This design was run with a modified .lib file in place of the original IHP SG13G2 PDK's. Gate delays, capacitances and power were changed (see the excerpt below), so these are not the results of the original IHP SG13G2. The PDK's .lef, .gds and wire RC files are unchanged.

## config.mk

```make
export PLATFORM = ihp-sg13g2
export DESIGN_NAME = debouncer_array
export DESIGN_NICKNAME = d
export VERILOG_FILES = /design/src/rtl/debouncer_pkg.sv /design/src/rtl/debouncer_ch.sv /design/src/rtl/debouncer_array.sv
export SDC_FILE = /design/constraint.sdc
export NUM_CORES = 1
export LEC_CHECK = 0
export ABC_AREA = 1
export BUFFER_PORTS_ARGS = -buffer_cell sg13g2_buf_2
export CELL_PAD_IN_SITES_DETAIL_PLACEMENT = 0
export CELL_PAD_IN_SITES_GLOBAL_PLACEMENT = 1
export CORE_MARGIN = 20
export CORE_UTILIZATION = 30
export CTS_BUF_LIST = sg13g2_buf_4 sg13g2_buf_8 sg13g2_buf_16
export DETAILED_ROUTE_END_ITERATION = 16
export LIB_FILES = /design/modified/sg13g2_stdcell_typ_1p20V_25C.lib
export PLACE_DENSITY = 0.56
export SLEW_MARGIN = 10
export SYNTH_ARGS = -nofsm -noshare
export SYNTH_HDL_FRONTEND = slang
export SYNTH_HIERARCHICAL = 1
export SYNTH_SLANG_ARGS = --single-unit
```

## constraint.sdc

```tcl
create_clock -name clk_i -period 1.8 [get_ports clk_i]
set_input_delay 0.18 -clock clk_i [delete_from_list [all_inputs] [get_ports clk_i]]
set_output_delay 0.18 -clock clk_i [all_outputs]
set_load 0.05 [all_outputs]
```

## src/rtl/debouncer_pkg.sv

```systemverilog
// rtl/debouncer_pkg.sv - shared FSM state type and helpers for the switch debouncer array
package debouncer_pkg;

  typedef enum logic [1:0] {
    STABLE_LO,
    WAIT_HI,
    STABLE_HI,
    WAIT_LO
  } state_e;

  function automatic int stable_cycles(input int clk_rate, input int stable_hz);
    return clk_rate / stable_hz;
  endfunction

  // A channel reports high while settled high or while a fall is still being qualified.
  function automatic logic state_is_high(input state_e state);
    return (state == STABLE_HI) || (state == WAIT_LO);
  endfunction

endpackage

```

## src/rtl/debouncer_ch.sv

```systemverilog
// rtl/debouncer_ch.sv - one switch channel: two-flop synchroniser, qualification FSM and edge ticks
module debouncer_ch
  import debouncer_pkg::*;
#(
  parameter int StableCycles = 10,
  parameter bit ResetLevel   = 1'b0
) (
  input  logic clk_i,
  input  logic rst_ni,
  input  logic sw_i,
  input  logic en_i,
  output logic db_level_o,
  output logic db_rise_o,
  output logic db_fall_o
);

  localparam int CntW = $clog2(StableCycles);
  localparam logic [CntW-1:0] CntOne  = CntW'(1);
  localparam logic [CntW-1:0] CntLast = CntW'(StableCycles - 1);
  localparam state_e ResetState = ResetLevel ? STABLE_HI : STABLE_LO;

  logic [1:0]      sync_q;
  state_e          state_q;
  logic [CntW-1:0] cnt_q;
  logic            level_q;
  logic            rise_q;
  logic            fall_q;
  logic            s;
  logic            state_high;

  assign s          = sync_q[1];
  assign state_high = state_is_high(state_q);

  always_ff @(posedge clk_i or negedge rst_ni) begin
    if (!rst_ni) begin
      sync_q  <= {2{ResetLevel}};
      state_q <= ResetState;
      cnt_q   <= '0;
      level_q <= ResetLevel;
      rise_q  <= 1'b0;
      fall_q  <= 1'b0;
    end else begin
      sync_q <= {sync_q[0], sw_i};
      rise_q <= 1'b0;
      fall_q <= 1'b0;
      if (!en_i) begin
        // Disabled: pin the FSM to whatever level the outside world currently sees.
        state_q <= level_q ? STABLE_HI : STABLE_LO;
        cnt_q   <= '0;
      end else begin
        level_q <= state_high;
        rise_q  <= state_high & ~level_q;
        fall_q  <= ~state_high & level_q;
        case (state_q)
          STABLE_LO: begin
            if (s) begin
              state_q <= WAIT_HI;
              cnt_q   <= CntOne;
            end
          end
          WAIT_HI: begin
            if (!s) begin
              state_q <= STABLE_LO;
              cnt_q   <= '0;
            end else if (cnt_q == CntLast) begin
              state_q <= STABLE_HI;
              cnt_q   <= '0;
            end else begin
              cnt_q <= cnt_q + CntOne;
            end
          end
          STABLE_HI: begin
            if (!s) begin
              state_q <= WAIT_LO;
              cnt_q   <= CntOne;
            end
          end
          WAIT_LO: begin
            if (s) begin
              state_q <= STABLE_HI;
              cnt_q   <= '0;
            end else if (cnt_q == CntLast) begin
              state_q <= STABLE_LO;
              cnt_q   <= '0;
            end else begin
              cnt_q <= cnt_q + CntOne;
            end
          end
          default: begin
            state_q <= ResetState;
            cnt_q   <= '0;
          end
        endcase
      end
    end
  end

  assign db_level_o = level_q;
  assign db_rise_o  = rise_q;
  assign db_fall_o  = fall_q;

endmodule

```

## src/rtl/debouncer_array.sv

```systemverilog
// rtl/debouncer_array.sv - array of independent switch debouncers with a combined tick output
module debouncer_array
  import debouncer_pkg::*;
#(
  parameter int NumCh      = 4,
  parameter int ClkRate    = 10_000_000,
  parameter int StableHz   = 1_000_000,
  parameter bit ResetLevel = 1'b0
) (
  input  logic             clk_i,
  input  logic             rst_ni,
  input  logic [NumCh-1:0] sw_i,
  input  logic [NumCh-1:0] en_i,
  output logic [NumCh-1:0] db_level_o,
  output logic [NumCh-1:0] db_rise_o,
  output logic [NumCh-1:0] db_fall_o,
  output logic             any_tick_o
);

  localparam int StableCycles = stable_cycles(ClkRate, StableHz);

  if (StableCycles < 2) begin : g_bad_stable
    $error("debouncer_array: ClkRate/StableHz must be at least 2");
  end

  if ((NumCh < 1) || (NumCh > 32)) begin : g_bad_numch
    $error("debouncer_array: NumCh must be in 1..32");
  end

  for (genvar ch = 0; ch < NumCh; ch++) begin : g_ch
    debouncer_ch #(
      .StableCycles(StableCycles),
      .ResetLevel  (ResetLevel)
    ) u_ch (
      .clk_i     (clk_i),
      .rst_ni    (rst_ni),
      .sw_i      (sw_i[ch]),
      .en_i      (en_i[ch]),
      .db_level_o(db_level_o[ch]),
      .db_rise_o (db_rise_o[ch]),
      .db_fall_o (db_fall_o[ch])
    );
  end

  assign any_tick_o = |(db_rise_o | db_fall_o);

endmodule

```

## ihp-sg13g2_excerpts/config.mk

```make
# Some lines of ihp-sg13g2/config.mk
# The design's config.mk overrides what is set with ?=.
export DONT_USE_CELLS += \
sg13g2_lgcp_1 \
sg13g2_sighold \
sg13g2_slgcp_1 \
sg13g2_dfrbp_2
export CORE_MARGIN ?= 17.5
export PLACE_DENSITY ?= 0.65
export MIN_ROUTING_LAYER    ?= Metal2
export MAX_ROUTING_LAYER    ?= Metal5
```

## ihp-sg13g2_excerpts/tech.lef

```lef
# Some lines of ihp-sg13g2/lef/sg13g2_tech.lef
LAYER Metal1
  TYPE ROUTING ;
  DIRECTION HORIZONTAL ;
  PITCH 0.42 ;
  WIDTH 0.16 ;
END Metal1
LAYER Metal2
  TYPE ROUTING ;
  DIRECTION VERTICAL ;
  PITCH 0.48 ;
  WIDTH 0.20 ;
END Metal2
LAYER Metal3
  TYPE ROUTING ;
  DIRECTION HORIZONTAL ;
  PITCH 0.42 ;
  WIDTH 0.20 ;
END Metal3
LAYER Metal4
  TYPE ROUTING ;
  DIRECTION VERTICAL ;
  PITCH 0.48 ;
  WIDTH 0.20 ;
END Metal4
LAYER Metal5
  TYPE ROUTING ;
  DIRECTION HORIZONTAL ;
  PITCH 0.42 ;
  WIDTH 0.20 ;
END Metal5
# Some lines of ihp-sg13g2/lef/sg13g2_stdcell.lef
SITE CoreSite
  CLASS CORE ;
  SIZE 0.48 BY 3.78 ;
END CoreSite
```

## ihp-sg13g2_excerpts/setRC.tcl

```tcl
# Some lines of ihp-sg13g2/setRC.tcl
# Resistance in kohm and capacitance in pF, per um of wire. Final timing uses extracted values instead.
set_layer_rc -layer Metal2 -resistance 2.53519E-03 -capacitance 1.69121E-04
set_layer_rc -layer Metal3 -resistance 1.54329E-03 -capacitance 1.82832E-04
set_layer_rc -layer Metal4 -resistance 6.31424E-04 -capacitance 1.66454E-04
set_layer_rc -layer Metal5 -resistance 6.84051E-04 -capacitance 8.57431E-05
set_wire_rc -signal -resistance 2.07259E-03 -capacitance 1.73072E-04
set_wire_rc -clock -resistance 2.48603E-03 -capacitance 1.44812E-04
```

## ihp-sg13g2_excerpts/modified/cells.lib

```liberty
/* Modified .lib (not the original IHP SG13G2 values) */
/* An excerpt, not the whole library; the values are the modified ones that the flow read. It holds,
   for a selection of cell families, the type with the most instances after synthesis (run 1). Some
   cells of the worst setup path after synthesis (run 1) are included. Delay tables are given for
   some arcs of that path, cut to the rows and columns near its slews and loads. Where several
   tables fit an arc's edges, the slowest sets its delay; tables that set no delay on this path are
   left out. The other tables are samples, cut to their first index points. Other cells, attributes
   and tables are omitted. */
/* /design/modified/sg13g2_stdcell_typ_1p20V_25C.lib (modified) */
library (sg13g2_stdcell_typ_1p20V_25C) {
  delay_model : table_lookup;
  capacitive_load_unit (1,pf);
  leakage_power_unit : "1pW";
  time_unit : "1ns";
  voltage_unit : "1V";
  nom_voltage : 1.2;
  power_lut_template (POWER_7x7ds1) {
    variable_1 : input_transition_time;
    variable_2 : total_output_net_capacitance;
  }
  lu_table_template (TIMING_DELAY_7x7ds1) {
    variable_1 : input_net_transition;
    variable_2 : total_output_net_capacitance;
  }
  power_lut_template (passive_POWER_7x1ds1) {
    variable_1 : input_transition_time;
  }
  cell (sg13g2_a21oi_1) {
    area : 9.072;
    cell_leakage_power : 59.528;
    pin (Y) {
      direction : "output";
      function : "!((A1*A2)+B1)";
      max_capacitance : 0.3;
      timing () {
        related_pin : "A1";
        timing_sense : negative_unate;
        timing_type : combinational;
        cell_rise (TIMING_DELAY_7x7ds1) {
          index_1 ("0.0186, 0.0966");
          index_2 ("0.001, 0.0234, 0.039");
          values ( \
            "0.064267, 0.244823, 0.368168", \
            "0.0995275, 0.289292, 0.413218" \
          );
        }
      }
    }
    pin (A1) {
      direction : "input";
      capacitance : 0.00337559;
      rise_capacitance : 0.00334423;
      fall_capacitance : 0.00340695;
    }
    pin (A2) {
      direction : "input";
      capacitance : 0.00341543;
      rise_capacitance : 0.00346732;
      fall_capacitance : 0.00336354;
    }
    pin (B1) {
      direction : "input";
      capacitance : 0.00322368;
      rise_capacitance : 0.00330266;
      fall_capacitance : 0.00314472;
    }
  }
  cell (sg13g2_dfrbpq_1) {
    area : 48.9888;
    cell_leakage_power : 270.573;
    pin (Q) {
      direction : "output";
      function : "IQ";
      max_capacitance : 0.3;
      timing () {
        related_pin : "CLK";
        timing_sense : non_unate;
        timing_type : rising_edge;
        cell_rise (TIMING_DELAY_7x7ds1) {
          index_1 ("0.0186, 0.0966");
          index_2 ("0.039, 0.0648, 0.108");
          values ( \
            "0.439688, 0.558992, 0.757431", \
            "0.503202, 0.621912, 0.820483" \
          );
        }
      }
    }
    pin (CLK) {
      direction : "input";
      capacitance : 0.00310204;
      rise_capacitance : 0.00332567;
      fall_capacitance : 0.00284114;
      internal_power () {
        rise_power (passive_POWER_7x1ds1) {
          index_1 ("0.0186, 0.0966, 0.174");
          values ( \
            "0.0122619, 0.0118332, 0.0118625" \
          );
        }
      }
    }
    pin (D) {
      direction : "input";
      capacitance : 0.00158997;
      rise_capacitance : 0.00157867;
      fall_capacitance : 0.00160129;
    }
    pin (RESET_B) {
      direction : "input";
      capacitance : 0.00569706;
      rise_capacitance : 0.00570818;
      fall_capacitance : 0.00568779;
    }
    ff (IQ,IQN) {
      clear : "RESET_B'";
      clocked_on : "CLK";
      next_state : "D";
    }
  }
  cell (sg13g2_inv_1) {
    area : 5.4432;
    cell_leakage_power : 44.1022;
    pin (Y) {
      direction : "output";
      function : "!(A)";
      max_capacitance : 0.3;
      timing () {
        related_pin : "A";
        timing_sense : negative_unate;
        timing_type : combinational;
        cell_rise (TIMING_DELAY_7x7ds1) {
          index_1 ("0.0186, 0.0966");
          index_2 ("0.001, 0.0234, 0.039");
          values ( \
            "0.0331092, 0.136684, 0.206301", \
            "0.0641318, 0.20508, 0.277471" \
          );
        }
      }
    }
    pin (A) {
      direction : "input";
      capacitance : 0.0025807;
      rise_capacitance : 0.00262728;
      fall_capacitance : 0.00253414;
    }
  }
  cell (sg13g2_nand2_1) {
    area : 7.2576;
    cell_leakage_power : 37.373;
    pin (Y) {
      direction : "output";
      function : "!(A*B)";
      max_capacitance : 0.3;
      timing () {
        related_pin : "B";
        timing_sense : negative_unate;
        timing_type : combinational;
        cell_rise (TIMING_DELAY_7x7ds1) {
          index_1 ("0.0186, 0.0966, 0.174");
          index_2 ("0.001, 0.0234");
          values ( \
            "0.041837, 0.142574", \
            "0.0825338, 0.210887", \
            "0.104182, 0.265598" \
          );
        }
        cell_fall (TIMING_DELAY_7x7ds1) {
          index_1 ("0.174, 0.3294, 0.6408, 1.263");
          index_2 ("0.001, 0.0234, 0.039");
          values ( \
            "0.116874, 0.310247, 0.417123", \
            "0.145886, 0.391186, 0.511437", \
            "0.184425, 0.517126, 0.665253", \
            "0.23919, 0.703332, 0.898119" \
          );
        }
      }
      internal_power () {
        related_pin : "B";
        rise_power (POWER_7x7ds1) {
          index_1 ("0.0186, 0.0966, 0.174");
          index_2 ("0.001, 0.0234");
          values ( \
            "0.00232096, 0.00249651", \
            "0.00213945, 0.00233454", \
            "0.00227787, 0.00226116" \
          );
        }
      }
    }
    pin (A) {
      direction : "input";
      capacitance : 0.00317452;
      rise_capacitance : 0.0032204;
      fall_capacitance : 0.00312864;
    }
    pin (B) {
      direction : "input";
      capacitance : 0.00327593;
      rise_capacitance : 0.00340563;
      fall_capacitance : 0.00314622;
    }
  }
  cell (sg13g2_nand3_1) {
    area : 9.072;
    pin (Y) {
      direction : "output";
      function : "!(A*B*C)";
      max_capacitance : 0.3;
      timing () {
        related_pin : "C";
        timing_sense : negative_unate;
        timing_type : combinational;
        cell_fall (TIMING_DELAY_7x7ds1) {
          index_1 ("0.0966, 0.174, 0.3294");
          index_2 ("0.001, 0.0234");
          values ( \
            "0.130971, 0.353546", \
            "0.157825, 0.395289", \
            "0.194733, 0.466778" \
          );
        }
      }
    }
    pin (A) {
      direction : "input";
      capacitance : 0.00316775;
      rise_capacitance : 0.00320731;
      fall_capacitance : 0.00312818;
    }
    pin (B) {
      direction : "input";
      capacitance : 0.00331044;
      rise_capacitance : 0.0034264;
      fall_capacitance : 0.00319448;
    }
    pin (C) {
      direction : "input";
      capacitance : 0.00327709;
      rise_capacitance : 0.00341028;
      fall_capacitance : 0.0031439;
    }
  }
  cell (sg13g2_nor2_1) {
    area : 7.2576;
    cell_leakage_power : 36.4863;
    pin (Y) {
      direction : "output";
      function : "!(A+B)";
      max_capacitance : 0.3;
      timing () {
        related_pin : "A";
        timing_sense : negative_unate;
        timing_type : combinational;
        cell_rise (TIMING_DELAY_7x7ds1) {
          index_1 ("0.0186, 0.0966");
          index_2 ("0.001, 0.0234");
          values ( \
            "0.0713114, 0.293959", \
            "0.111538, 0.346868" \
          );
        }
      }
    }
    pin (A) {
      direction : "input";
      capacitance : 0.00264539;
      rise_capacitance : 0.0026206;
      fall_capacitance : 0.00267019;
    }
    pin (B) {
      direction : "input";
      capacitance : 0.00253958;
      rise_capacitance : 0.00260371;
      fall_capacitance : 0.00247545;
    }
  }
  cell (sg13g2_o21ai_1) {
    area : 9.072;
    cell_leakage_power : 89.9144;
    pin (Y) {
      direction : "output";
      function : "!((A1+A2)*B1)";
      max_capacitance : 0.3;
      timing () {
        related_pin : "B1";
        timing_sense : negative_unate;
        timing_type : combinational;
        when : "(!A1 * A2)";
        cell_rise (TIMING_DELAY_7x7ds1) {
          index_1 ("0.0966, 0.174");
          index_2 ("0.001, 0.0234");
          values ( \
            "0.0889858, 0.262116", \
            "0.111272, 0.326541" \
          );
        }
      }
    }
    pin (A1) {
      direction : "input";
      capacitance : 0.00289953;
      rise_capacitance : 0.00297919;
      fall_capacitance : 0.00281987;
    }
    pin (A2) {
      direction : "input";
      capacitance : 0.00287292;
      rise_capacitance : 0.00303368;
      fall_capacitance : 0.00271215;
    }
    pin (B1) {
      direction : "input";
      capacitance : 0.00276028;
      rise_capacitance : 0.00283767;
      fall_capacitance : 0.00268289;
    }
  }
  cell (sg13g2_or2_1) {
    area : 9.072;
    cell_leakage_power : 41.3622;
    pin (X) {
      direction : "output";
      function : "(A+B)";
      max_capacitance : 0.3;
      timing () {
        related_pin : "A";
        timing_sense : positive_unate;
        timing_type : combinational;
        cell_rise (TIMING_DELAY_7x7ds1) {
          index_1 ("0.0186, 0.0966, 0.174");
          index_2 ("0.001, 0.0234");
          values ( \
            "0.0766587, 0.166384", \
            "0.127201, 0.217638", \
            "0.159796, 0.251415" \
          );
        }
      }
    }
    pin (A) {
      direction : "input";
      capacitance : 0.00264156;
      rise_capacitance : 0.00263145;
      fall_capacitance : 0.00265166;
    }
    pin (B) {
      direction : "input";
      capacitance : 0.00245792;
      rise_capacitance : 0.00251339;
      fall_capacitance : 0.00240244;
    }
  }
  cell (sg13g2_xnor2_1) {
    area : 14.5152;
    cell_leakage_power : 118.808;
    pin (Y) {
      direction : "output";
      function : "!(A^B)";
      max_capacitance : 0.3;
      timing () {
        related_pin : "A";
        timing_sense : non_unate;
        timing_type : combinational;
        cell_rise (TIMING_DELAY_7x7ds1) {
          index_1 ("0.0186, 0.0966");
          index_2 ("0.001, 0.0234");
          values ( \
            "0.0679951, 0.233019", \
            "0.102422, 0.273229" \
          );
        }
      }
      internal_power () {
        related_pin : "B";
        rise_power (POWER_7x7ds1) {
          index_1 ("0.0186, 0.0966, 0.174");
          index_2 ("0.001, 0.0234");
          values ( \
            "0.00755693, 0.00752552", \
            "0.0072366, 0.00738636", \
            "0.0072419, 0.00739961" \
          );
        }
      }
    }
    pin (A) {
      direction : "input";
      capacitance : 0.0059591;
      rise_capacitance : 0.00599428;
      fall_capacitance : 0.00592392;
    }
    pin (B) {
      direction : "input";
      capacitance : 0.00539361;
      rise_capacitance : 0.00541619;
      fall_capacitance : 0.00537103;
    }
  }
}
```

(results with the modified .lib)
## Yosys cells after proc, flatten, opt, wreduce, memory -nomap -nowiden

Index checks and enable logic that the tools add are counted.

| operators by class | value |
|---|---|
| multiplexer cells | 72 |
| bitwise gates (word level) | 17 |
| reduce and logical (&&, ||, !) cells | 17 |
| $add $sub $neg | 4 |
| equal/unequal tests | 32 |

Operators by type and width:

| cell | count |
|---|---|
| $mux W4 | 24 |
| $mux W2 | 32 |
| $pmux W4 S4 | 4 |
| $pmux W2 S4 | 4 |
| $add A4 B1 Y4 const B | 4 |
| $eq A2 B2 Y1 const B | 8 |
| $eq A4 B4 Y1 const B | 4 |
| $ne A4 B3 Y1 const B | 4 |
| $ne A4 B4 Y1 const B | 4 |
| $reduce_and A4 Y1 | 4 |
| $ne A3 B2 Y1 const B | 4 |
| $ne A3 B3 Y1 const B | 4 |
| $and A1 B1 Y1 | 8 |
| $eq A2 B1 Y1 const B | 4 |
| $logic_not A2 Y1 | 4 |
| $mux W1 | 8 |
| $not A1 Y1 | 8 |
| $reduce_and A2 Y1 | 4 |
| $logic_or A1 B1 Y1 | 4 |
| $or A4 B4 Y4 | 1 |
| $reduce_or A4 Y1 | 1 |

| word-level totals | value |
|---|---|
| output and inout bits | 13 |
| bits of input ports | 10 |
| logic and storage cells | 166 |
| register bits after elaboration | 44 |

## Depth between registers and ports, before layout

Gate-level depths: netlist (run 1).

| logic depth | value |
|---|---|
| depth after elaboration | 5 |
| gate-level depth with buffers | 7 |
| mapped depth without buffers | 7 |

## Cells and area by module

Netlist (run 1), hierarchy kept.

Modules (own cells, without submodules):

| module | area each (µm²) | cells an instance | sequential area each (µm²) | instances |
|---|---|---|---|---|
| debouncer_ch | 887.2 | 52 | 538.9 | 4 |
| debouncer_array | 85.3 | 9 | 0.0 | 1 |

## Least setup slack after synthesis (run 1)

No wires, ideal clock.

| timing | value |
|---|---|
| kind | reg-to-reg |
| start point | reg g_ch[0].u_ch.level_q |
| end point | reg g_ch[0].u_ch.state_q[1] |
| period minus slack after synthesis | 1.324 ns |
| path buffers | 0 |
| cell stages (with the launch flop) | 5 |
| arrival time | 1.111 ns |
| data required time | 1.587 ns |
| library setup time | 0.213 ns |
| setup slack | 0.476 ns |
| path through | dfrbpq_1 nand2_1 o21ai_1 nand3_1 nand2_1 |

| between the ends | value |
|---|---|
| cells in the longest elaborated chain, start to end | 2 |

RTL lines:

| item | line | text |
|---|---|---|
| start, declared | debouncer_ch.sv:25 | `logic level_q;` |
| start signal, assigned | debouncer_ch.sv:39 | `level_q <= ResetLevel;` |
| start signal, assigned | debouncer_ch.sv:51 | `level_q <= state_high;` |
| $mux W2 | debouncer_ch.sv:48 | `state_q <= level_q ? STABLE_HI : STABLE_LO;` |
| $mux W2 | debouncer_ch.sv:46 | `if (!en_i) begin` |
| end signal, assigned | debouncer_ch.sv:37 | `state_q <= ResetState;` |
| end signal, assigned | debouncer_ch.sv:48 |  |
| end signal, assigned | debouncer_ch.sv:90 | `state_q <= ResetState;` |
| end, declared | debouncer_ch.sv:23 | `state_e state_q;` |

Every way passes these cells.
A chain may end at the register's enable or synchronous reset.

## Worst setup path after layout (run 1)

| timing | value |
|---|---|
| start point | reg g_ch[0].u_ch.state_q[1] |
| end point | reg g_ch[0].u_ch.cnt_q[3] |

| between the ends | value |
|---|---|
| cells in the longest elaborated chain, start to end | 3 |
| elaborated cells between the ends (all ways) | 9 |
| classes of those cells | eq/ne: 5; mux: 2; reduce/logical: 2 |

RTL lines:

| item | line | text |
|---|---|---|
| $eq A2 B2 Y1 (tied with other cells) | debouncer_ch.sv:54 | `case (state_q)` |
| $pmux W4 S4 (tied with other cells) | debouncer_ch.sv:54 |  |
| $mux W4 / $reduce_and A2 Y1 (equally long branches) | - |  |
| end signal, assigned | debouncer_ch.sv:58 | `cnt_q <= CntOne;` |
| end signal, assigned | debouncer_ch.sv:69 | `cnt_q <= cnt_q + CntOne;` |
| end signal, assigned | debouncer_ch.sv:75 | `cnt_q <= CntOne;` |
| end, declared | debouncer_ch.sv:24 | `logic [CntW-1:0] cnt_q;` |

Parallel ways exist; a longest one is shown, timed or not.

## Cells and area after synthesis (run 1), for the excerpt's cell types

Instances and area:

| cell | count | area (µm²) |
|---|---|---|
| nand2_1 | 56 | 406.4 |
| dfrbpq_1 | 44 | 2155.5 |
| inv_1 | 24 | 130.6 |
| nor2_1 | 16 | 116.1 |
| xnor2_1 | 12 | 174.2 |
| o21ai_1 | 12 | 108.9 |
| a21oi_1 | 8 | 72.6 |
| nand3_1 | 4 | 36.3 |
| or2_1 | 3 | 27.2 |
| other types (7) | 38 | 406.4 |
| total | 217 | 3634.2 |

## Slew, load and delay along the worst setup path after synthesis (run 1)

No wires, ideal clock.

| launch | value |
|---|---|
| kind | reg-to-reg |
| launch clock arrival | 0.0000 ns |

Arc by arc:

| cell | timing arc | transitions | slew at the input (ns) | fanout | load capacitance (pF) | arc delay (ns) |
|---|---|---|---|---|---|---|
| dfrbpq_1 | CLK->Q | rise->rise | 0.0000 | 4 | 0.0586 | 0.5155 |
| nand2_1 | B->Y | rise->fall | 0.4057 | 2 | 0.0058 | 0.2126 |
| o21ai_1 | B1->Y | fall->rise | 0.1454 | 1 | 0.0034 | 0.1245 |
| nand3_1 | C->Y | rise->fall | 0.1465 | 1 | 0.0032 | 0.1705 |
| nand2_1 | B->Y | fall->rise | 0.1030 | 1 | 0.0016 | 0.0877 |

| end of the path | value |
|---|---|
| arrival time | 1.1109 ns |
| data required time | 1.5868 ns |
| setup slack | 0.4759 ns |

(results with the modified .lib)
==> results of run 1 <==
## metrics by stage
stage / instances / utilization / hold WS [ns]
floorplan: 217 / - / 0.2335
global placement: 245 / 0.3352 / 0.3121
detailed placement: 245 / 0.3352 / 0.3125
CTS: 262 / 0.3571 / 0.1469
global route: 262 / 0.3571 / 0.1563
finish: 262 / 0.3571 / 0.1592
## cell usage in the layout (no fill, tap or decap), types with 8 or more instances in the layout
| cell | Yosys | layout |
|---|---|---|
| nand2_1 | 56 | 56 |
| inv_1 | 24 | 24 |
| o21ai_1 | 12 | 12 |
| xnor2_1 | 12 | 12 |
| buf_4 | 0 | 13 |
| dfrbpq_1 | 44 | 44 |
| nand2_2 | 10 | 10 |
| nor2_1 | 16 | 16 |
| a21oi_1 | 8 | 8 |
| buf_2 | 0 | 25 |
## synth_stat cells
cell type,n
a21o_1,4
a21oi_1,8
dfrbpq_1,44
inv_1,24
inv_2,6
nand2_1,56
nand2_2,10
nand3_1,4
nand3b_1,4
nor2_1,16
nor2_2,6
nor2b_2,4
nor3_1,4
o21ai_1,12
or2_1,3
xnor2_1,12
## cells by family (layout without fill, tap and decap cells)
group | Yosys count | count (layout) | share of synthesized area
simple gates | 107 | 107 | 0.2471
flops | 44 | 44 | 0.5931
buf+inv | 30 | 75 | 0.04793
compound gates | 24 | 24 | 0.06390
xor+xnor | 12 | 12 | 0.04793
## flip-flops by register name, indices dropped and copies added, names as in the netlist
| name | count |
|---|---|
| g_ch.u_ch/db_level_o | 4 |
| g_ch.u_ch/sync_q | 8 |
| g_ch.u_ch/state_q | 8 |
| g_ch.u_ch/db_rise_o | 4 |
| g_ch.u_ch/db_fall_o | 4 |
| g_ch.u_ch/cnt_q | 16 |
## critical path, delay by kind of cell, from the launching register on
kind | cells | cell delay, ns
AO/OA/AOI/OAI | 1 | 0.23
XOR/XNOR | 1 | 0.21
flip-flops | 1 | 0.39
AND/OR/NAND/NOR | 2 | 0.41
## power by group
group / internal [uW] / switching [uW] / total, uW
clock network: 273 / 230 / 503
logic: 108 / 179 / 287
registers: 1580 / 47.9 / 1620
## worst max path at each step
stage	from	cells past startpoint	end
finish	g_ch[0].u_ch/state_q[1]	4	g_ch[0].u_ch/cnt_q[3]
global route	g_ch[0].u_ch/state_q[1]	4	g_ch[0].u_ch/cnt_q[3]
CTS	g_ch[0].u_ch/state_q[1]	4	g_ch[0].u_ch/cnt_q[3]
detailed placement	g_ch[0].u_ch/state_q[1]	4	g_ch[0].u_ch/cnt_q[1]
global placement	g_ch[0].u_ch/state_q[1]	4	g_ch[0].u_ch/cnt_q[3]
floorplan	g_ch[0].u_ch/db_level_o	4	g_ch[0].u_ch/state_q[1]
## cell type report
type | count | area share
Multi-Input combinational cell | 143 | 0.3154
Timing Repair Buffer | 32 | 0.07588
Inverter | 30 | 0.04211
Sequential cell | 44 | 0.5211
Clock buffer | 13 | 0.04561
## per-layer routing
metal	part of all wire	track usage	routed length [um]
Metal2	0.52	0.08856	2759
Metal4	0.0032	0	17
Metal3	0.47	0.06131	2509
Metal5	0	0	0
## what timing repair did
action	in CTS	in global routing
hold endpoints to repair	4	0
hold buffers	4	0
endpoints found under the setup margin	0	0
==> impl_metrics.yaml, run 1 <==
grt:
  grt_max_degree: 9
  gr-total-overflow: 0
  antenna_found_initial: 0
  groute.usage.overall: 0.03670
  grt_pass1_wl_mm: 9.122
  grt_pass1_vias: 1567
synthesis:
  ys_seq_area_frac: 0.5931
  synth_area_leader_cell: "dfrbpq_1"
  syn-num-nets: 227
  synth.avg_cell_area_um2: 16.75
  ys_warn_count: 7
  synthTopCellsByArea: "dfrbpq_1 59%, nand2_1 11%, xnor2_1 4.8%"
  yosysUniqueCellTypes: 16
  ys_ff_latch: 44
  netlist_area_um2: 3634
  yosysTopAreaCellShare: 0.5931
  syn_inst: 217
hold_path:
  min-delay-start: "en_i[1]"
  hold_depth: 3
  hold_end: "g_ch[1].u_ch/db_fall_o"
  holdCritPathClass: "primary input to flop"
route:
  wirelength_mm: 5.286
  first_pass_iters: 4
  drt_iter0_markers: 52
  drtAntennaViolNets: 0
  post_drt_wl_per_cell_um: 20.18
  viasPerCell: 5.263
  drc: 0
  via_count: 1379
timing:
  min_period_over_period: 0.8286
  finalSetupViolCount: 0
  fin_ws_ns: 0.3086
  rsz0062_at_grt: "no"
  slew_violations: 0
  worstMarginPinSlew_ns: 0.3133
  fmax_mhz: 670.5
  relSlewSlack: 0.8751
  hold_viol: 0
  fanout_violations: 0
  fin_crit_ns: 1.491
  setup_tns_ns: 0
  clock-skew-final_ns: 0.008919
placed_design:
  post-dp-hpwl_mm: 4.070
  portBuffers: 22
  place_area_um2: 3883
  dp_slack_ns: 0.2906
  place.gp.congestion: 0.4783
die:
  initial_core_util: 0.3138
  pin_count: 23
  std_cell_rows: 28
  core_area_um2: 11580
  nWellTaps: 0
  die_height_um: 150.1
  die_w_um: 150.1
  die_area_um2: 22520
clock_network:
  clk_pin_slew_ns: 0.06
  cts_max_path_buffers: 2
  numCtsBuffers: 9
  ctsResizeCount: 0
  clockRootBuffer: "buf_4"
  clk-insertion-delay-late_ns: 0.33
  postCtsSetupBuffers: 0
  clock_sinks: 44
  cts_tree: "done"
  h-tree-depth: 3
cells_and_area:
  multi_input_area_um2: 1305
  seqCellArea_um2: 2156
  fin_area_um2: 4137
  drive_gt1_frac: 0.2443
  area_growth_pct: 13.83
  layout.nets: 270
  fillers: 757
  n_antenna_cell: 0
worst_setup_path:
  crit_required_ns: 1.88
  rrSetupSlack_ns: 0.31
  reg2regPathDepth: 4
  regToRegStartpoint: "g_ch[0].u_ch/state_q[1]"
  path_class: "flop to flop"
  cp-start-kind: "flop"
  max_stage_delay_ns: 0.39
  reg2reg_to: "g_ch[0].u_ch/cnt_q[3]"
  cp-end-kind: "flop"
  slowest_stage: "dfrbpq_1"
  path_max_fanout: 5
  crit_chain: "xnor2_1 > nor2_2 > nand2_2 > o21ai_1"
  arrival_ns: 1.57
pwr:
  p_leak_uw: 0.1968
  power.total_uw: 2414
  p_per_area_nw_per_um2: 583.5
  ir_worst_vdd_v: 0.01088
flow_run:
  cap_violations: 0
outcome:
  outcome: "completed"
(Power assumes the default switching activity.)
==> inputs of run 2 (changes only) <==
--- a/config.mk
+++ b/config.mk
@@ -14,7 +14,7 @@
 export CTS_BUF_LIST = sg13g2_buf_4 sg13g2_buf_8 sg13g2_buf_16
 export DETAILED_ROUTE_END_ITERATION = 16
 export LIB_FILES = /design/modified/sg13g2_stdcell_typ_1p20V_25C.lib
-export PLACE_DENSITY = 0.56
+export PLACE_DENSITY = 0.58
 export SLEW_MARGIN = 10
 export SYNTH_ARGS = -nofsm -noshare
 export SYNTH_HDL_FRONTEND = slang
==> constraint.sdc (replaced) <==
create_clock -name clk_i -period 1.3 [get_ports clk_i]
set_input_delay 0.13 -clock clk_i [delete_from_list [all_inputs] [get_ports clk_i]]
set_output_delay 0.13 -clock clk_i [all_outputs]
set_load 0.05 [all_outputs]
(results with the modified .lib)
==> impl_metrics.yaml, run 2 (synthesis results as in run 1) <==
outcome:
  outcome: "finished with violations"
  violations: "negative setup slack"
worst_setup_path:
  reg2reg_to: "g_ch[2].u_ch/cnt_q[3]"
  reg2regPathDepth: 4
  crit_required_ns: 1.38
  max_stage_delay_ns: 0.33
  cp-end-kind: "flop"
  arrival_ns: 1.45
  crit_chain: "xnor2_1 > nor2_2 > nand2_2 > o21ai_1"
  path_max_fanout: 5
  rrSetupSlack_ns: -0.07
  regToRegStartpoint: "g_ch[2].u_ch/state_q[1]"
  cp-start-kind: "flop"
  path_class: "flop to flop"
  slowest_stage: "dfrbpq_1"
route:
  wirelength_mm: 5.891
  post_drt_wl_per_cell_um: 18.70
  via_count: 1564
  viasPerCell: 4.965
  first_pass_iters: 4
  drt_iter0_markers: 51
  drc: 0
  drtAntennaViolNets: 0
placed_design:
  portBuffers: 22
  place.gp.congestion: 0.4688
  post-dp-hpwl_mm: 4.405
cells_and_area:
  layout_common_cells: "49 x buf_1, 45 x nand2_1, 34 x dfrbpq_1"
  regMostFlops: "g_ch.u_ch/cnt_q"
  layout_commonest_cell: "buf_1"
  drive_gt1_frac: 0.3079
  largest_reg_flops: 16
  area_growth_pct: 28.11
  reg.largest.list: "g_ch.u_ch/cnt_q x16, g_ch.u_ch/state_q x8, g_ch.u_ch/sync_q x8"
  fillers: 755
  layout.nets: 322
  final_util: 0.4019
  n_antenna_cell: 0
flow_run:
  cap_violations: 0
timing:
  relSlewSlack: 0.9100
  min_period_over_period: 1.053
  worstMarginPinSlew_ns: 0.2256
  fin_ws_ns: -0.06890
  finalSetupViolCount: 11
  rsz0062_at_grt: "yes"
  fmax_mhz: 730.5
  holdWs_ns: 0.1209
  fanout_violations: 0
  hold_viol: 0
  fin_crit_ns: 1.369
  slew_violations: 0
  clock-skew-final_ns: 0.01044
pwr:
  p_per_area_nw_per_um2: 753.1
  power.total_uw: 3506
  p_leak_uw: 0.1863
  ir_worst_vdd_v: 0.01238
die:
  die_area_um2: 22520
  pin_count: 23
  std_cell_rows: 28
  nWellTaps: 0
  core_area_um2: 11580
  die_height_um: 150.1
  die_w_um: 150.1
  initial_core_util: 0.3138
clock_network:
  clock_sinks: 44
  clk_pin_slew_ns: 0.07
  numCtsBuffers: 9
  clockRootBuffer: "buf_4"
  clk-insertion-delay-late_ns: 0.33
  h-tree-depth: 3
  cts_max_path_buffers: 2
  cts_tree: "done"
hold_path:
  min-delay-start: "en_i[3]"
  hold_end: "g_ch[3].u_ch/db_rise_o"
  hold_depth: 3
  holdCritPathClass: "primary input to flop"
grt:
  grt_pass1_wl_mm: 9.727
  groute.usage.overall: 0.03932
  grt_pass1_vias: 1651
  antenna_found_initial: 0
  grt_max_degree: 9
  gr-total-overflow: 0
==> run 2: worst max-delay path: cells and delay by family (launching register included) <==
family | cells | cell delay, ns
AO/OA/AOI/OAI | 1 | 0.20
XOR/XNOR | 1 | 0.20
flip-flops | 1 | 0.33
AND/OR/NAND/NOR | 2 | 0.39
==> run 2: layer usage <==
metal	vias up	track usage	routed length, um
Metal5	-	0	0
Metal2	662	0.1017	3340
Metal3	4	0.06051	2496
Metal1	898	-	-
Metal4	0	0	55
==> run 2: how the worst max path moves through the flow <==
stage | startpoint | endpoint | slack (ns) | cells after the start
2_1_floorplan | g_ch[0].u_ch/state_q[1] | g_ch[0].u_ch/cnt_q[1] | 0.05 | 4
3_3_place_gp | g_ch[0].u_ch/cnt_q[0] | g_ch[0].u_ch/state_q[1] | -0.03 | 6
3_5_place_dp | g_ch[2].u_ch/sync_q[1] | g_ch[2].u_ch/cnt_q[1] | -0.06 | 4
4_1_cts | g_ch[3].u_ch/db_rise_o | any_tick_o | -0.10 | 4
5_1_grt | g_ch[3].u_ch/db_rise_o | any_tick_o | -0.19 | 4
6_report | g_ch[2].u_ch/state_q[1] | g_ch[2].u_ch/cnt_q[3] | -0.07 | 4
==> run 2: repair_timing <==
item,CTS,global route
setup buffers,10,6
pin swaps,14,17
hold endpoints to repair,4,0
resized for setup,5,23
hold buffers,4,0
setup endpoints to repair,15,21
==> run 2: final cells by class <==
cell class / instances / area [um2] / area share
Sequential cell: 44 / 2174 / 0.4669
Multi-Input combinational cell: 143 / 1366 / 0.2935
Timing Repair Buffer: 84 / 745.7 / 0.1602
Clock buffer: 13 / 188.7 / 0.04053
Inverter: 30 / 176.0 / 0.03780
Clock inverter: 1 / 5.443 / 0.001169
==> run 2: metrics by stage <==
step | std cells | setup TNS (ns) | worst slack [ns] | cell area [um2]
global placement | 283 | -0.04971 | -0.03245 | 4200
CTS | 311 | -0.6427 | -0.1037 | 4551
detailed placement | 283 | -0.2124 | -0.06454 | 4200
global route | 315 | -2.302 | -0.1898 | 4656
floorplan | 217 | 0 | 0.05454 | 3642
finish | 315 | -0.4146 | -0.06890 | 4656
==> run 2: power breakdown <==
| group | internal (uW) | switching, uW | total (uW) |
|---|---|---|---|
| registers | 2190 | 52.6 | 2250 |
| logic | 239 | 308 | 548 |
| clock network | 380 | 333 | 713 |
==> inputs of run 3 (changes only) <==
--- a/config.mk
+++ b/config.mk
@@ -5,7 +5,7 @@
 export SDC_FILE = /design/constraint.sdc
 export NUM_CORES = 1
 export LEC_CHECK = 0
-export ABC_AREA = 1
+export ABC_AREA = 0
 export BUFFER_PORTS_ARGS = -buffer_cell sg13g2_buf_2
 export CELL_PAD_IN_SITES_DETAIL_PLACEMENT = 0
 export CELL_PAD_IN_SITES_GLOBAL_PLACEMENT = 1
@@ -14,7 +14,8 @@
 export CTS_BUF_LIST = sg13g2_buf_4 sg13g2_buf_8 sg13g2_buf_16
 export DETAILED_ROUTE_END_ITERATION = 16
 export LIB_FILES = /design/modified/sg13g2_stdcell_typ_1p20V_25C.lib
-export PLACE_DENSITY = 0.58
+export MAX_ROUTING_LAYER = Metal4
+export PLACE_DENSITY = 0.57
 export SLEW_MARGIN = 10
 export SYNTH_ARGS = -nofsm -noshare
 export SYNTH_HDL_FRONTEND = slang
(results with the modified .lib)
==> impl_metrics.yaml, run 3 <==
worst_setup_path:
  arrival_ns: 1.66
  endpoint: "g_ch[3].u_ch/state_q[1]"
  crit_required_ns: 1.43
  cp_common_cell: "mux2_1"
  worstSetupStartpoint: "g_ch[3].u_ch/cnt_q[2]"
  cp-start-kind: "flop"
  path_delay_family: "multiplexers"
  crit_cells: 4
  regToRegStartpoint: "g_ch[3].u_ch/cnt_q[2]"
  reg2reg_to: "g_ch[3].u_ch/state_q[1]"
  max_stage_delay_ns: 0.37
  path_buf_inv: 0
  crit_chain: "nand2b_2 > nor3_2 > mux2_1 > mux2_1"
  slowest_stage: "mux2_1"
  path_max_fanout: 2
  cp-end-kind: "flop"
  reg2regPathDepth: 4
  rrSetupSlack_ns: -0.23
  path_class: "flop to flop"
die:
  std_cell_rows: 28
  pin_count: 23
  nWellTaps: 0
  die_height_um: 150.9
  core_area_um2: 11680
  die_area_um2: 22760
  die_w_um: 150.9
  initial_core_util: 0.3155
grt:
  grt_max_degree: 9
  grt_pass1_vias: 1779
  gr-total-overflow: 0
  grt_pass1_wl_mm: 10.42
  groute.usage.overall: 0.05740
  antenna_found_initial: 0
outcome:
  violations: "negative setup slack"
  outcome: "finished with violations"
synthesis:
  synthTopCellsByArea: "dfrbpq_1 58%, o21ai_1 4.9%, mux2_1 3.9%"
  yosysTopAreaCellShare: 0.5847
  ys_warn_count: 7
  ys.flop_type: "dfrbpq_1"
  synth_area_leader_cell: "dfrbpq_1"
  synth.avg_cell_area_um2: 19.30
  syn_inst: 191
  yosysUniqueCellTypes: 22
  netlist_area_um2: 3687
  ys_ff_latch: 44
  post-synth-top-count-cell: "dfrbpq_1"
  syn-num-nets: 201
  ys_seq_area_frac: 0.5847
  synthTopCellsByCount: "44 x dfrbpq_1, 20 x o21ai_1, 17 x nand2_1"
route:
  drtAntennaViolNets: 0
  wirelength_mm: 6.335
  drt_iter0_markers: 84
  viasPerCell: 5.327
  via_count: 1678
  first_pass_iters: 4
  post_drt_wl_per_cell_um: 20.11
  drc: 0
hold_path:
  holdCritPathClass: "primary input to flop"
pwr:
  p_leak_uw: 0.1855
  power.total_uw: 3924
  ir_worst_vdd_v: 0.004574
  p_per_area_nw_per_um2: 780.4
timing:
  finalSetupViolCount: 13
  relSlewSlack: 0.8760
  holdWs_ns: 0.1535
  hold_viol: 0
  worstMarginPinSlew_ns: 0.3110
  setup_tns_ns: -1.138
  clock-skew-final_ns: 0.004854
  fanout_violations: 0
  fin_ws_ns: -0.2302
  min_period_over_period: 1.177
  fin_crit_ns: 1.530
  rsz0062_at_grt: "yes"
  slew_violations: 0
  fmax_mhz: 653.5
cells_and_area:
  fin_area_um2: 5028
  layout_commonest_cell: "buf_1"
  drive_gt1_frac: 0.3460
  n_antenna_cell: 0
  largest_reg_flops: 16
  regMostFlops: "g_ch.u_ch/cnt_q"
  layout_common_cells: "61 x buf_1, 34 x buf_2, 24 x dfrbpq_2"
  area_growth_pct: 36.37
  reg.largest.list: "g_ch.u_ch/cnt_q x16, g_ch.u_ch/state_q x8, g_ch.u_ch/sync_q x8"
  layout.nets: 321
clock_network:
  clk_pin_slew_ns: 0.06
  cts_tree: "done"
  cts_max_path_buffers: 2
  clk-insertion-delay-late_ns: 0.32
  h-tree-depth: 3
  numCtsBuffers: 9
  clock_sinks: 44
  clockRootBuffer: "buf_4"
placed_design:
  place.gp.congestion: 0.6027
  portBuffers: 22
  post-dp-hpwl_mm: 4.832
  place_area_um2: 4473
flow_run:
  cap_violations: 0
## run 3: cell count changes in the layout (fill, tap and decap cells not counted), moves of 9 or more
cell	before	now
dfrbpq_1	34	20
nor2_1	13	4
nand2_2	21	11
nor2_2	9	0
inv_1	24	15
nand2_1	45	10
dfrbpq_2	10	24
buf_1	49	61
## run 3: worst min-delay path by stage
| stage | start | end | slack [ns] | depth (start not counted) |
|---|---|---|---|---|
| finish | en_i[2] | g_ch[2].u_ch/cnt_q[2] | 0.15 | 2 |
| floorplan | sw_i[0] | g_ch[0].u_ch/sync_q[0] | 0.18 | 0 |
| global placement | sw_i[3] | g_ch[3].u_ch/sync_q[0] | 0.27 | 1 |
| detailed placement | sw_i[2] | g_ch[2].u_ch/sync_q[0] | 0.27 | 1 |
| CTS | en_i[2] | g_ch[2].u_ch/cnt_q[2] | 0.16 | 2 |
| global route | en_i[2] | g_ch[2].u_ch/cnt_q[2] | 0.15 | 2 |
## run 3: per-stage QoR
| stage | cells | setup WS, ns | utilization |
|---|---|---|---|
| 2_1_floorplan | 191 | -0.1562 | - |
| 3_3_place_gp | 285 | -0.1781 | 0.3828 |
| 3_5_place_dp | 285 | -0.2104 | 0.3828 |
| 4_1_cts | 312 | -0.2315 | 0.4233 |
| 5_1_grt | 315 | -0.3207 | 0.4303 |
| 6_report | 315 | -0.2302 | 0.4303 |
## run 3: layout make-up
class / instances / area [um2]
inverters: 16 / 92.53
clock buffers: 13 / 188.7
clock inverters: 2 / 10.89
fillers: 729 / 6657
repair buffers: 109 / 1043
flip-flops and latches: 44 / 2199
multi-input cells: 131 / 1493
## run 3: worst register-to-register path, stage delays in order, from the launching register on
cell      delay, ns
dfrbpq_2       0.33
nand2b_2       0.19
nor3_2         0.22
mux2_1         0.37
mux2_1         0.23
## run 3: repair_timing
action	in CTS	in global routing
setup buffers	10	4
hold buffers	4	0
setup endpoints to repair	17	19
pin swaps	31	25
endpoints found under the hold margin	4	0
resized for setup	26	17
## run 3: cell families after synthesis
family	synth area share
buffers and inverters	0.02362
xor gates and xnor gates	0.04725
AOI/OAI and AO/OA	0.08461
DFF	0.5847
and+or+nand+nor	0.2205
muxes	0.03937
## run 3: metal layers
metal	up-vias	routed length (um)	track usage
Metal4	0	0	0
Metal3	0	2680	0.06350
Metal5	-	0	-
Metal2	734	3654	0.1069
Metal1	944	-	-
## run 3: power by group
group | internal [uW] | total, uW | switching (uW)
clock network | 382 | 701 | 319
registers | 2290 | 2370 | 84.8
logic | 390 | 852 | 462
total | 3060 | 3920 | 866
